### src/rtl/axis_downsize_arbiter.sv
// Round-robin packet arbiter sharing one 2W-to-W downsizer; grant is held from first beat through tlast.
// Two cycles from an idle request to out_tvalid; inputs stall while the output register is full and undrained.
module axis_downsize_arbiter #(
  parameter int N  = 4,
  parameter int W  = 32,
  parameter int IW = $clog2(N)
) (
  input  logic              aclk,
  input  logic              areset,
  input  logic [N*2*W-1:0]  in_tdata,
  input  logic [N-1:0]      in_tvalid,
  input  logic [N-1:0]      in_tlast,
  output logic [N-1:0]      in_tready,
  output logic [2*W-1:0]    out_tdata,
  output logic              out_tlast,
  output logic [IW-1:0]     out_tid,
  output logic              out_tvalid,
  input  logic              out_tready
);

  typedef enum logic {IDLE, BUSY} state_t;

  state_t               state, state_nxt;
  logic [IW-1:0]        gnt, gnt_nxt;
  logic [IW-1:0]        ptr, ptr_nxt;
  logic [IW-1:0]        winner, cand;
  logic                 found;
  logic                 accept;
  logic                 out_free;
  logic [N-1:0][2*W-1:0] in_dat;
  logic [2*W-1:0]       sel_tdata;

  assign in_dat    = in_tdata;
  assign sel_tdata = in_dat[gnt];
  assign out_free  = ~out_tvalid | out_tready;

  // Search ptr+1, ptr+2, ... with wrap; the last-served requester ranks lowest.
  always_comb begin
    found  = 1'b0;
    winner = '0;
    cand   = '0;
    for (int k = 1; k <= N; k++) begin
      cand = IW'((int'(ptr) + k) % N);
      if (!found && in_tvalid[cand]) begin
        found  = 1'b1;
        winner = cand;
      end
    end
  end

  always_comb begin
    state_nxt = state;
    gnt_nxt   = gnt;
    ptr_nxt   = ptr;
    in_tready = '0;
    accept    = 1'b0;
    case (state)
      IDLE: begin
        if (found) begin
          gnt_nxt   = winner;
          state_nxt = BUSY;
        end
      end
      BUSY: begin
        in_tready[gnt] = out_free;
        accept         = in_tvalid[gnt] & out_free;
        if (accept && in_tlast[gnt]) begin
          ptr_nxt   = gnt;
          state_nxt = IDLE;
        end
      end
      default: state_nxt = IDLE;
    endcase
  end

  always_ff @(posedge aclk or posedge areset) begin
    if (areset) begin
      state      <= IDLE;
      gnt        <= '0;
      ptr        <= IW'(N - 1);
      out_tdata  <= '0;
      out_tlast  <= 1'b0;
      out_tid    <= '0;
      out_tvalid <= 1'b0;
    end else begin
      state <= state_nxt;
      gnt   <= gnt_nxt;
      ptr   <= ptr_nxt;
      if (accept) begin
        out_tdata  <= sel_tdata;
        out_tlast  <= in_tlast[gnt];
        out_tid    <= gnt;
        out_tvalid <= 1'b1;
      end else if (out_tready) begin
        out_tvalid <= 1'b0;
      end
    end
  end

endmodule

### config.mk
export PLATFORM = asap7
export DESIGN_NAME = axis_downsize_arbiter
export DESIGN_NICKNAME = d
export VERILOG_FILES = /design/src/rtl/axis_downsize_arbiter.sv
export SDC_FILE = /design/constraint.sdc
export NUM_CORES = 1
export LEC_CHECK = 0
export ABC_AREA = 1
export BUFFER_PORTS_ARGS = -buffer_cell BUFx2_ASAP7_75t_R
export CELL_PAD_IN_SITES_DETAIL_PLACEMENT = 2
export CELL_PAD_IN_SITES_GLOBAL_PLACEMENT = 2
export CORE_MARGIN = 3
export CORE_UTILIZATION = 27
export CORNER = TC
export DETAILED_ROUTE_END_ITERATION = 10
export MAX_ROUTING_LAYER = M5
export PLACE_DENSITY_LB_ADDON = 0.1
export SYNTH_ARGS = -nofsm -noshare
export SYNTH_HDL_FRONTEND = slang
export SYNTH_SLANG_ARGS = --single-unit
### constraint.sdc
# times in ps, capacitances in fF
create_clock -name aclk -period 375 [get_ports aclk]
set_clock_uncertainty 20 [all_clocks]
set_input_delay 37.5 -clock aclk [delete_from_list [all_inputs] [get_ports aclk]]
set_output_delay 37.5 -clock aclk [all_outputs]
set_load 5 [all_outputs]
==> results of run 1 <==
==> per-stage QoR <==
| step | std cells | util (%) |
|---|---|---|
| after floorplan | 737 | - |
| after global placement | 1168 | 38.16 |
| after detailed placement | 1168 | 38.16 |
| after CTS | 1192 | 39.03 |
| after global routing | 1193 | 39.09 |
| final | 1193 | 39.09 |
==> routing by layer <==
layer | track usage, % | up-vias | wire, um
M7 | - | - | 0
M6 | - | 0 | 0
M5 | 5.138 | 0 | 416
M4 | 3.356 | 224 | 336
M3 | 14.02 | 446 | 1449
M2 | 13.92 | 3914 | 1220
M1 | - | 2951 | -
==> synth_stat cells <==
library cell	number	area, sq um
AO21x1_ASAP7_75t_R	197	17.23
INVx1_ASAP7_75t_R	79	3.455
NOR2x1_ASAP7_75t_R	76	6.648
DFFASRHQNx1_ASAP7_75t_R	73	27.67
AND2x2_ASAP7_75t_R	67	5.861
AO22x1_ASAP7_75t_R	64	8.398
BUFx2_ASAP7_75t_R	39	2.843
NAND2x1_ASAP7_75t_R	20	1.750
OAI21x1_ASAP7_75t_R	9	1.050
AOI21x1_ASAP7_75t_R	8	0.9331
BUFx3_ASAP7_75t_R	6	0.5249
AOI22x1_ASAP7_75t_R	4	0.5832
BUFx6f_ASAP7_75t_R	4	0.5832
OA211x2_ASAP7_75t_R	4	0.4666
BUFx4f_ASAP7_75t_R	3	0.3499
NAND3x1_ASAP7_75t_R	3	0.4811
INVx2_ASAP7_75t_R	2	0.1166
NOR2x2_ASAP7_75t_R	2	0.2916
AND3x1_ASAP7_75t_R	1	0.08748
INVx3_ASAP7_75t_R	1	0.07290
INVx4_ASAP7_75t_R	1	0.08748
TIEHIx1_ASAP7_75t_R	1	0.04374
XOR2x2_ASAP7_75t_R	1	0.1604
==> placed cells by master, fill, tap and decap left out, types with 3 or more instances in the layout <==
| cell type | instances |
|---|---|
| OAI21x1_ASAP7_75t_R | 9 |
| NOR2x1_ASAP7_75t_R | 76 |
| AOI22x1_ASAP7_75t_R | 4 |
| OA211x2_ASAP7_75t_R | 4 |
| AO22x1_ASAP7_75t_R | 64 |
| NAND3x1_ASAP7_75t_R | 3 |
| BUFx6f_ASAP7_75t_R | 4 |
| AO21x1_ASAP7_75t_R | 197 |
| BUFx3_ASAP7_75t_R | 18 |
| BUFx2_ASAP7_75t_R | 346 |
| BUFx4_ASAP7_75t_R | 9 |
| INVx1_ASAP7_75t_R | 78 |
| BUFx10_ASAP7_75t_R | 5 |
| INVx2_ASAP7_75t_R | 3 |
| AND2x2_ASAP7_75t_R | 67 |
| TIEHIx1_ASAP7_75t_R | 73 |
| DFFASRHQNx1_ASAP7_75t_R | 73 |
| NAND2x1_ASAP7_75t_R | 20 |
| AOI21x1_ASAP7_75t_R | 8 |
==> how the worst max path moves through the flow <==
| stage | startpoint | to | slack, ps | cells after the start |
|---|---|---|---|---|
| 2_1_floorplan | areset | ptr[0] | 37 | 1 |
| 3_3_place_gp | gnt[1] | ptr[1] | 47 | 7 |
| 3_5_place_dp | gnt[1] | ptr[1] | 40 | 7 |
| 4_1_cts | gnt[0] | in_tready[3] | 7 | 4 |
| 5_1_grt | gnt[0] | in_tready[2] | 2 | 5 |
| 6_report | gnt[0] | in_tready[2] | 15 | 5 |
==> cells by family after synthesis <==
family / count (synthesis) / synth area share, %
XOR/XNOR: 1 / 0.2012
AND/OR/NAND/NOR: 169 / 18.97
flip-flops: 73 / 34.72
AO/OA/AOI/OAI: 286 / 35.97
other: 1 / 0.05488
buffers and inverters: 135 / 10.08
==> sequential cells by signal, indices dropped and copies added, names as in the netlist <==
name and cells:
gnt 2, out_tdata 64, out_tid 2, out_tlast 1
out_tvalid 1, ptr 2, state 1
==> power by group <==
part	internal (mW)	leakage (nW)	total, mW	switching, mW
Combinational	0.678	62.9	1.52	0.837
Sequential	0.387	12.3	0.478	0.0913
Clock	0.0803	2.17	0.159	0.0784
==> repair_timing <==
item	4_1_cts	5_1_grt
hold endpoints to repair	29	0
hold buffers	7	0
pin swaps	0	1
cloned	0	0
setup buffers	3	1
endpoints found under the setup margin	2	2
gates resized for setup	2	4
==> critical path, delay by kind of cell (launching register included) <==
family / cells / cell delay (ps)
buf+inv: 3 / 79
simple gates: 1 / 15
compound gates: 1 / 52
flops: 1 / 81
==> final cells by class <==
type | instances | share of cell area, %
clock inverter | 1 | 0.07809
inverter | 83 | 3.345
tie | 73 | 2.850
sequential | 73 | 24.70
timing repair buffer | 370 | 25.13
multi-input combinational | 456 | 39.23
clock buffer | 13 | 1.432
tap | 124 | 3.228
==> impl_metrics.prom, run 1 <==
# TYPE chip_impl_metric gauge
chip_impl_metric{name="antenna-diode-count",unit=""} 0
chip_impl_info{name="cp_cell_sequence",value="INVx3, NOR2x2, BUFx10, OA211x2, BUFx2"} 1
chip_impl_metric{name="finalSetupViolations",unit=""} 0
chip_impl_metric{name="maxClockFrequency",unit="MHz"} 2775
chip_impl_metric{name="synth_warnings",unit=""} 1
chip_impl_metric{name="grt_pass1_vias",unit=""} 7586
chip_impl_metric{name="placement.setup.worst_slack",unit="ps"} 40.45
chip_impl_metric{name="worstRegToRegCells",unit=""} 8
chip_impl_metric{name="crit_path_max_fanout",unit=""} 66
chip_impl_metric{name="drv_slew",unit=""} 0
chip_impl_metric{name="grt_first_pass_wirelength",unit="mm"} 4.779
chip_impl_info{name="worst_r2r_endpoint",value="out_tdata[12]"} 1
chip_impl_metric{name="drtPass1Iterations",unit=""} 4
chip_impl_info{name="start_kind",value="flop"} 1
chip_impl_metric{name="drt_first_iter_violations",unit=""} 110
chip_impl_metric{name="drtAntennaViolNets",unit=""} 0
chip_impl_metric{name="top_level_ports",unit=""} 339
chip_impl_metric{name="drc",unit=""} 0
chip_impl_metric{name="placed_cell_area",unit="sq um"} 109.4
chip_impl_metric{name="total_leakage_power",unit="nW"} 77.40
chip_impl_metric{name="syn_avg_cell_area",unit="sq um"} 0.1198
chip_impl_metric{name="htreeDepth",unit=""} 3
chip_impl_metric{name="yosys.cell_types.count",unit=""} 23
chip_impl_metric{name="totalWireLength",unit="mm"} 3.422
chip_impl_metric{name="cts.reportedPaths.clkPinSlew",unit="ps"} 24
chip_impl_info{name="worst_hold_startpoint",value="in_tdata[134]"} 1
chip_impl_info{name="tritoncts",value="built"} 1
chip_impl_metric{name="synthesis.instances",unit=""} 665
chip_impl_metric{name="synth_seq_area_share",unit="%"} 34.72
chip_impl_metric{name="hold_depth",unit=""} 4
chip_impl_metric{name="power_density",unit="mW/mm^2"} 19210
chip_impl_metric{name="slew_headroom",unit="%"} 51.12
chip_impl_metric{name="cts_inserted_buffers",unit=""} 9
chip_impl_metric{name="hold_viol_final",unit=""} 0
chip_impl_metric{name="vias",unit=""} 7535
chip_impl_metric{name="grt_remaining_overflow",unit=""} 0
chip_impl_info{name="clock_tree.root_cell",value="BUFx4_ASAP7_75t_R"} 1
chip_impl_metric{name="clkSinkCount",unit=""} 73
chip_impl_metric{name="timing.critical_path.slowest_cell_delay",unit="ps"} 81
chip_impl_info{name="cpMaxStageDelayCell",value="DFFASRHQNx1_ASAP7_75t_R"} 1
chip_impl_metric{name="core-area",unit="sq um"} 286.6
chip_impl_metric{name="worstSkewPairLatency",unit="ps"} 64
chip_impl_metric{name="multi_input_area",unit="sq um"} 43.94
chip_impl_metric{name="hpwlAfterDp",unit="mm"} 2.895
chip_impl_info{name="worstHoldEndpoint",value="out_tdata[6]"} 1
chip_impl_metric{name="grtUsageTotal",unit="%"} 9.608
chip_impl_metric{name="filler_cell_count",unit=""} 2002
chip_impl_metric{name="ctsLongestPathBuffers",unit=""} 2
chip_impl_metric{name="rows",unit=""} 62
chip_impl_metric{name="detail_route.wl_per_cell",unit="um"} 2.868
chip_impl_metric{name="synth.ff_latch_count",unit=""} 73
chip_impl_metric{name="route.detailed.vias_per_inst",unit=""} 6.316
chip_impl_metric{name="globalplace.congestion",unit=""} 0.6117
chip_impl_metric{name="fp.dieArea",unit="sq um"} 537.3
chip_impl_metric{name="post-route-cell-area",unit="sq um"} 112.0
chip_impl_metric{name="die-height",unit="um"} 23.18
chip_impl_metric{name="finalCriticalPeriod",unit="ps"} 360.3
chip_impl_metric{name="finalCritPeriodShare",unit="%"} 96.09
chip_impl_info{name="setup.worst_path.class",value="reg2out"} 1
chip_impl_metric{name="layout.area.seq",unit="sq um"} 27.67
chip_impl_metric{name="tightestPinTransition",unit="ps"} 156.4
chip_impl_metric{name="vdd_drop_max",unit="V"} 0.006154
chip_impl_metric{name="synthToLayoutAreaGrowth",unit="%"} 40.56
chip_impl_metric{name="synth.cell_area",unit="sq um"} 79.69
chip_impl_metric{name="maximum_number_of_pins_on_one_net_before_global_route_repair",unit=""} 71
chip_impl_metric{name="reg2reg_slack",unit="ps"} 33
chip_impl_metric{name="fin_tns_setup",unit="ps"} 0
chip_impl_metric{name="final_critical_path_setup_slack",unit="ps"} 14.67
chip_impl_metric{name="finalNetCount",unit=""} 1333
chip_impl_info{name="endpoint_kind",value="output port"} 1
chip_impl_metric{name="start_util",unit="%"} 27.81
chip_impl_metric{name="port_buffers",unit=""} 338
chip_impl_metric{name="crit_required",unit="ps"} 318
chip_impl_info{name="run_status",value="complete, no violations"} 1
chip_impl_metric{name="die_w",unit="um"} 23.18
chip_impl_info{name="worst_hold_path_type",value="in2reg"} 1
chip_impl_metric{name="drive_gt1_share",unit="%"} 43.31
chip_impl_metric{name="finalHoldWorstSlack",unit="ps"} 5.713
chip_impl_info{name="rsz0062_at_grt",value="no"} 1
chip_impl_metric{name="worst_path_arrival_time",unit="ps"} 303
chip_impl_metric{name="power_after_layout",unit="mW"} 2.152
chip_impl_info{name="timing.rr.start",value="gnt[1]"} 1
chip_impl_metric{name="cap_violations",unit=""} 0
Note: power is estimated with default switching activity, not from simulation.
==> run 2: changes to the inputs <==
- REMOVE_ABC_BUFFERS: unset -> 1
==> run 2 against run 1 <==
Against the previous run: first-iteration DRC count rose by 35%; sequential share of layout area rose by 0.12 points; largest cell class unchanged; utilization fell by 0.19 points; hold slack got worse by 1.5 ps; non-clock buffer count fell by 7; cell area fell by 0.48%; clock-buffer cell count fell by 2.
==> impl_metrics.prom, run 2 (synthesis gave the netlist of run 1 again) <==
# TYPE chip_impl_metric gauge
chip_impl_info{name="start_kind",value="flop"} 1
chip_impl_info{name="worst_hold_startpoint",value="in_tdata[148]"} 1
chip_impl_info{name="clock_tree.root_cell",value="BUFx4_ASAP7_75t_R"} 1
chip_impl_info{name="final_cell_mix",value="345 x BUFx2_ASAP7_75t_R, 197 x AO21x1_ASAP7_75t_R, 78 x INVx1_ASAP7_75t_R"} 1
chip_impl_metric{name="top_level_ports",unit=""} 339
chip_impl_info{name="worst_hold_path_type",value="in2reg"} 1
chip_impl_metric{name="drtAntennaViolNets",unit=""} 0
chip_impl_info{name="endpoint_kind",value="output port"} 1
chip_impl_metric{name="power_density",unit="mW/mm^2"} 19240
chip_impl_metric{name="port_buffers",unit=""} 338
chip_impl_info{name="run_status",value="complete, no violations"} 1
chip_impl_info{name="most_common_cell_after_layout_fill_and_taps_aside",value="BUFx2_ASAP7_75t_R"} 1
chip_impl_metric{name="grt_pass1_vias",unit=""} 7498
chip_impl_metric{name="multi_input_area",unit="sq um"} 43.94
chip_impl_metric{name="totalWireLength",unit="mm"} 3.528
chip_impl_metric{name="maxClockFrequency",unit="MHz"} 2758
chip_impl_metric{name="largest_register_ff_count",unit=""} 64
chip_impl_metric{name="hold_depth",unit=""} 4
chip_impl_metric{name="finalHoldWorstSlack",unit="ps"} 4.204
chip_impl_metric{name="vdd_drop_max",unit="V"} 0.008463
chip_impl_metric{name="drt_first_iter_violations",unit=""} 149
chip_impl_metric{name="cts_inserted_buffers",unit=""} 9
chip_impl_info{name="largest_register",value="out_tdata"} 1
chip_impl_metric{name="worstRegToRegCells",unit=""} 7
chip_impl_metric{name="reg2reg_slack",unit="ps"} 31
chip_impl_info{name="grt-busiest-layer",value="M2"} 1
chip_impl_metric{name="clkSinkCount",unit=""} 73
chip_impl_metric{name="die_w",unit="um"} 23.18
chip_impl_metric{name="layout.area.seq",unit="sq um"} 27.67
chip_impl_metric{name="drc",unit=""} 0
chip_impl_metric{name="worst_path_arrival_time",unit="ps"} 305
chip_impl_metric{name="filler_cell_count",unit=""} 1990
chip_impl_metric{name="worstSkewPairLatency",unit="ps"} 64
chip_impl_metric{name="rows",unit=""} 62
chip_impl_metric{name="htreeDepth",unit=""} 3
chip_impl_info{name="tritoncts",value="built"} 1
chip_impl_info{name="setup.worst_path.class",value="reg2out"} 1
chip_impl_metric{name="drive_gt1_share",unit="%"} 42.99
chip_impl_metric{name="die-height",unit="um"} 23.18
chip_impl_info{name="timing.rr.start",value="gnt[0]"} 1
chip_impl_metric{name="grt_remaining_overflow",unit=""} 0
chip_impl_metric{name="cts.reportedPaths.clkPinSlew",unit="ps"} 26
chip_impl_metric{name="final_util",unit="%"} 38.90
chip_impl_metric{name="hpwlAfterDp",unit="mm"} 2.833
chip_impl_metric{name="fp.dieArea",unit="sq um"} 537.3
chip_impl_metric{name="finalCritPeriodShare",unit="%"} 96.68
chip_impl_metric{name="groute.layer.m2.usage",unit="%"} 15.45
chip_impl_info{name="worstHoldEndpoint",value="out_tdata[20]"} 1
chip_impl_info{name="rsz0062_at_grt",value="no"} 1
chip_impl_metric{name="globalplace.congestion",unit=""} 0.6092
chip_impl_metric{name="use_m4",unit="%"} 4.264
chip_impl_metric{name="grtUsageTotal",unit="%"} 9.924
chip_impl_metric{name="slew_headroom",unit="%"} 32.75
chip_impl_metric{name="grt_first_pass_wirelength",unit="mm"} 4.909
chip_impl_metric{name="crit_required",unit="ps"} 318
chip_impl_metric{name="total_leakage_power",unit="nW"} 76.65
chip_impl_metric{name="core-area",unit="sq um"} 286.6
chip_impl_metric{name="finalNetCount",unit=""} 1326
chip_impl_metric{name="power_after_layout",unit="mW"} 2.144
chip_impl_metric{name="groute.layer.m3.usage",unit="%"} 13.70
chip_impl_metric{name="antenna-diode-count",unit=""} 0
chip_impl_metric{name="maximum_number_of_pins_on_one_net_before_global_route_repair",unit=""} 72
chip_impl_metric{name="synthToLayoutAreaGrowth",unit="%"} 39.88
chip_impl_metric{name="detail_route.wl_per_cell",unit="um"} 2.972
chip_impl_info{name="worst_r2r_endpoint",value="out_tdata[17]"} 1
chip_impl_metric{name="vias",unit=""} 7634
chip_impl_metric{name="finalCriticalPeriod",unit="ps"} 362.6
chip_impl_metric{name="drv_slew",unit=""} 0
chip_impl_metric{name="start_util",unit="%"} 27.81
chip_impl_metric{name="drtPass1Iterations",unit=""} 4
chip_impl_metric{name="route.detailed.vias_per_inst",unit=""} 6.431
chip_impl_metric{name="crit_path_max_fanout",unit=""} 66
chip_impl_metric{name="ctsLongestPathBuffers",unit=""} 2
chip_impl_metric{name="tightestPinTransition",unit="ps"} 215.2
chip_impl_metric{name="hold_viol_final",unit=""} 0
chip_impl_metric{name="cap_violations",unit=""} 0
chip_impl_metric{name="finalSetupViolations",unit=""} 0
chip_impl_metric{name="fin_tns_setup",unit="ps"} 0
## run 2: cell types whose count changed in the layout (fill, tap and decap cells not counted), sizes merged
cell,previous run,this run
INV,84,87
BUF,383,374
## run 2: worst max-delay path by stage
stage	from	to
after CTS	gnt[0]	in_tready[3]
after floorplan	gnt[0]	ptr[0]
after global routing	gnt[1]	in_tready[3]
after detailed placement	gnt[0]	ptr[1]
final	gnt[1]	in_tready[3]
after global placement	gnt[0]	in_tready[3]
## run 2: cell type report
type | instances | area share (%)
clock buffers | 11 | 1.164
clock inverters | 4 | 0.2877
inverters | 83 | 3.361
multi-input cells | 456 | 39.42
flip-flops and latches | 73 | 24.82
well taps | 124 | 3.244
tie cells | 73 | 2.864
repair buffers | 363 | 24.84
## run 2: worst max-delay path, cell delays in order (launching register included)
cell and delay, ps:
DFFASRHQNx1_ASAP7_75t_R 69, BUFx3_ASAP7_75t_R 30, NOR2x1_ASAP7_75t_R 20, BUFx12_ASAP7_75t_R 35, OA211x2_ASAP7_75t_R 49, BUFx2_ASAP7_75t_R 29
## run 2: report_power, final
part           switching, mW  internal [mW]  leakage (nW)
clock network         0.0845         0.0678          1.98
logic                  0.844          0.670          62.3
registers             0.0913          0.387          12.3
total                   1.02           1.12          76.7
## run 2: what timing repair did
item,CTS,global route
gates resized for setup,10,0
setup buffers,4,1
hold buffers,7,0
endpoints found under the setup margin,2,1
hold endpoints to repair,24,0
pin swaps,0,0
cloned,2,0
## run 2: metal layers
layer / up-vias / wire [um]
M1: 2938 / -
M3: 469 / 1421
M2: 4027 / 1348
M7: - / 0
M5: 0 / 359
M4: 200 / 399
M6: 0 / 0
## run 2: stage by stage
step / cells / setup slack (ps) / instance area, sq um
global placement: 1158 / 30.84 / 108.4
global route: 1187 / 0.06725 / 111.5
detailed placement: 1158 / 33.96 / 108.4
finish: 1187 / 12.43 / 111.5
floorplan: 685 / -685.7 / 78.54
CTS: 1186 / 6.711 / 111.4
==> run 3: changes to the inputs <==
- CTS_BUF_LIST: unset -> BUFx4_ASAP7_75t_R BUFx8_ASAP7_75t_R BUFx16f_ASAP7_75t_R
==> run 3 against run 2 <==
Against the previous run: die area unchanged; non-clock buffer count up 1; sequential share of layout area about the same; combinational power about the same; wire length up 0.20%; sequential power about the same; cell area about the same; maximum frequency up 2.7%; hold slack about the same; worst setup slack better by 9.4 ps; critical path type unchanged; critical endpoint is now in_tready[2]; highest routed layer unchanged.
==> impl_metrics.prom, run 3 (synthesis gave the netlist of run 1 again) <==
# TYPE chip_impl_metric gauge
chip_impl_metric{name="finalHoldWorstSlack",unit="ps"} 4.244
chip_impl_metric{name="filler_cell_count",unit=""} 1989
chip_impl_metric{name="drc",unit=""} 0
chip_impl_metric{name="die_w",unit="um"} 23.18
chip_impl_metric{name="finalNetCount",unit=""} 1327
chip_impl_metric{name="worstSkewPairLatency",unit="ps"} 64
chip_impl_metric{name="grtUsageTotal",unit="%"} 9.922
chip_impl_info{name="run_status",value="complete, no violations"} 1
chip_impl_info{name="worst_hold_path_type",value="in2reg"} 1
chip_impl_info{name="most_common_cell_after_layout_fill_and_taps_aside",value="BUFx2_ASAP7_75t_R"} 1
chip_impl_metric{name="hold_viol_final",unit=""} 0
chip_impl_metric{name="ctsLongestPathBuffers",unit=""} 2
chip_impl_metric{name="core-area",unit="sq um"} 286.6
chip_impl_metric{name="finalSetupViolations",unit=""} 0
chip_impl_metric{name="cap_violations",unit=""} 0
chip_impl_metric{name="tightestPinTransition",unit="ps"} 208.0
chip_impl_metric{name="fin_tns_setup",unit="ps"} 0
chip_impl_metric{name="port_buffers",unit=""} 338
chip_impl_info{name="final_cell_mix",value="345 x BUFx2_ASAP7_75t_R, 197 x AO21x1_ASAP7_75t_R, 78 x INVx1_ASAP7_75t_R"} 1
chip_impl_metric{name="worst_path_arrival_time",unit="ps"} 296
chip_impl_info{name="cp_cell_sequence",value="BUFx3, INVx3, NOR2x2, BUFx6f, OA211x2, BUFx2"} 1
chip_impl_metric{name="vdd_drop_max",unit="V"} 0.008467
chip_impl_metric{name="post_layout_nonfiller_instances",unit=""} 1188
chip_impl_metric{name="largest_register_ff_count",unit=""} 64
chip_impl_info{name="worstSetupEndpoint",value="in_tready[2]"} 1
chip_impl_metric{name="maxClockFrequency",unit="MHz"} 2832
chip_impl_metric{name="globalplace.congestion",unit=""} 0.6092
chip_impl_metric{name="drtPass1Iterations",unit=""} 4
chip_impl_metric{name="crit_required",unit="ps"} 318
chip_impl_info{name="tritoncts",value="built"} 1
chip_impl_metric{name="critical_path.n_buffers_inverters",unit=""} 4
chip_impl_info{name="worst_r2r_endpoint",value="out_tdata[4]"} 1
chip_impl_metric{name="drt_first_iter_violations",unit=""} 149
chip_impl_metric{name="synthToLayoutAreaGrowth",unit="%"} 39.81
chip_impl_metric{name="clkSinkCount",unit=""} 73
chip_impl_metric{name="die-height",unit="um"} 23.18
chip_impl_metric{name="drtAntennaViolNets",unit=""} 0
chip_impl_metric{name="timing.critical_path.slowest_cell_delay",unit="ps"} 67
chip_impl_metric{name="grt_first_pass_wirelength",unit="mm"} 4.910
chip_impl_info{name="rsz0062_at_grt",value="no"} 1
chip_impl_metric{name="totalWireLength",unit="mm"} 3.535
chip_impl_metric{name="worstRegToRegCells",unit=""} 8
chip_impl_metric{name="finalCritPeriodShare",unit="%"} 94.17
chip_impl_info{name="setup.worst_path.class",value="reg2out"} 1
chip_impl_metric{name="total_leakage_power",unit="nW"} 76.51
chip_impl_metric{name="grt_pass1_vias",unit=""} 7492
chip_impl_info{name="cpLargestDelayFamily",value="buffers and inverters"} 1
chip_impl_metric{name="drive_gt1_share",unit="%"} 43.05
chip_impl_metric{name="rows",unit=""} 62
chip_impl_metric{name="antenna-diode-count",unit=""} 0
chip_impl_info{name="clock_tree.root_cell",value="BUFx4_ASAP7_75t_R"} 1
chip_impl_metric{name="power_density",unit="mW/mm^2"} 19180
chip_impl_info{name="start_kind",value="flop"} 1
chip_impl_metric{name="top_level_ports",unit=""} 339
chip_impl_metric{name="reg2reg_slack",unit="ps"} 34
chip_impl_info{name="cpMaxStageDelayCell",value="DFFASRHQNx1_ASAP7_75t_R"} 1
chip_impl_metric{name="worstSetupPathDepth",unit=""} 6
chip_impl_info{name="largest_register",value="out_tdata"} 1
chip_impl_metric{name="hpwlAfterDp",unit="mm"} 2.833
chip_impl_info{name="crit_start",value="gnt[0]"} 1
chip_impl_metric{name="detail_route.wl_per_cell",unit="um"} 2.976
chip_impl_metric{name="slew_headroom",unit="%"} 34.99
chip_impl_metric{name="vias",unit=""} 7641
chip_impl_metric{name="placed_cell_area",unit="sq um"} 108.4
chip_impl_metric{name="drv_slew",unit=""} 0
chip_impl_metric{name="maximum_number_of_pins_on_one_net_before_global_route_repair",unit=""} 72
chip_impl_metric{name="grt_remaining_overflow",unit=""} 0
chip_impl_info{name="timing.rr.start",value="gnt[0]"} 1
chip_impl_metric{name="route.detailed.vias_per_inst",unit=""} 6.432
chip_impl_metric{name="start_util",unit="%"} 27.81
chip_impl_metric{name="placed_cells",unit=""} 1158
chip_impl_metric{name="cts.reportedPaths.clkPinSlew",unit="ps"} 26
chip_impl_info{name="endpoint_kind",value="output port"} 1
chip_impl_metric{name="cts_inserted_buffers",unit=""} 9
chip_impl_metric{name="htreeDepth",unit=""} 3
chip_impl_metric{name="finalCriticalPeriod",unit="ps"} 353.1
chip_impl_metric{name="post-route-cell-area",unit="sq um"} 111.4
chip_impl_metric{name="crit_path_max_fanout",unit=""} 66
chip_impl_metric{name="fp.dieArea",unit="sq um"} 537.3
## run 3: cell count changes in the layout (fill, tap and decap cells not counted)
cell,previous run,this run
BUFx10_ASAP7_75t_R,2,1
BUFx3_ASAP7_75t_R,9,10
INVx2_ASAP7_75t_R,3,4
## run 3: worst min path at each step
| stage | depth (start not counted) | to | start |
|---|---|---|---|
| 2_1_floorplan | 2 | out_tvalid | out_tready |
| 3_3_place_gp | 2 | out_tdata[38] | areset |
| 3_5_place_dp | 2 | out_tdata[38] | areset |
| 4_1_cts | 4 | out_tdata[20] | in_tdata[148] |
| 5_1_grt | 4 | out_tdata[20] | in_tdata[148] |
| 6_report | 4 | out_tdata[20] | in_tdata[148] |
## run 3: layout make-up
class | instances | area (sq um) | share of cell area, %
multi-input cells | 456 | 43.94 | 39.44
repair buffers | 364 | 27.77 | 24.93
flip-flops and latches | 73 | 27.67 | 24.84
inverters | 83 | 3.747 | 3.363
well taps | 124 | 3.616 | 3.245
tie cells | 73 | 3.193 | 2.866
clock buffers | 10 | 1.094 | 0.9814
clock inverters | 5 | 0.3791 | 0.3402
## run 3: metal layers
layer / track usage, % / routed length (um)
M3: 13.69 / 1423
M7: - / 0
M2: 15.45 / 1348
M5: 4.309 / 359
M4: 4.264 / 404
M6: - / 0
## run 3: stage by stage
stage	util, %	worst slack (ps)	total power [mW]
after floorplan	-	-685.7	1.634
after global placement	37.83	30.84	1.978
after detailed placement	37.83	33.96	1.988
after CTS	38.82	6.852	2.168
after global routing	38.88	6.115	2.249
final	38.88	21.87	2.137
## run 3: repair_timing
action | 4_1_cts | 5_1_grt
setup buffers | 4 | 2
cloned | 2 | 0
endpoints found under the setup margin | 2 | 1
hold buffers | 7 | 0
hold endpoints to repair | 24 | 0
gates resized for setup | 10 | 0
## run 3: worst register-to-register path, delay by kind of cell, from the launching register on
family	cells	stage delay, ps
flip-flops	1	67
AO/OA/AOI/OAI	3	58
buffers and inverters	3	92
AND/OR/NAND/NOR	2	86
## run 3: power breakdown
part	leakage [nW]	total (mW)	internal (mW)	switching [mW]
logic	62.5	1.52	0.672	0.846
registers	12.3	0.478	0.387	0.0910
clock network	1.72	0.142	0.0574	0.0845
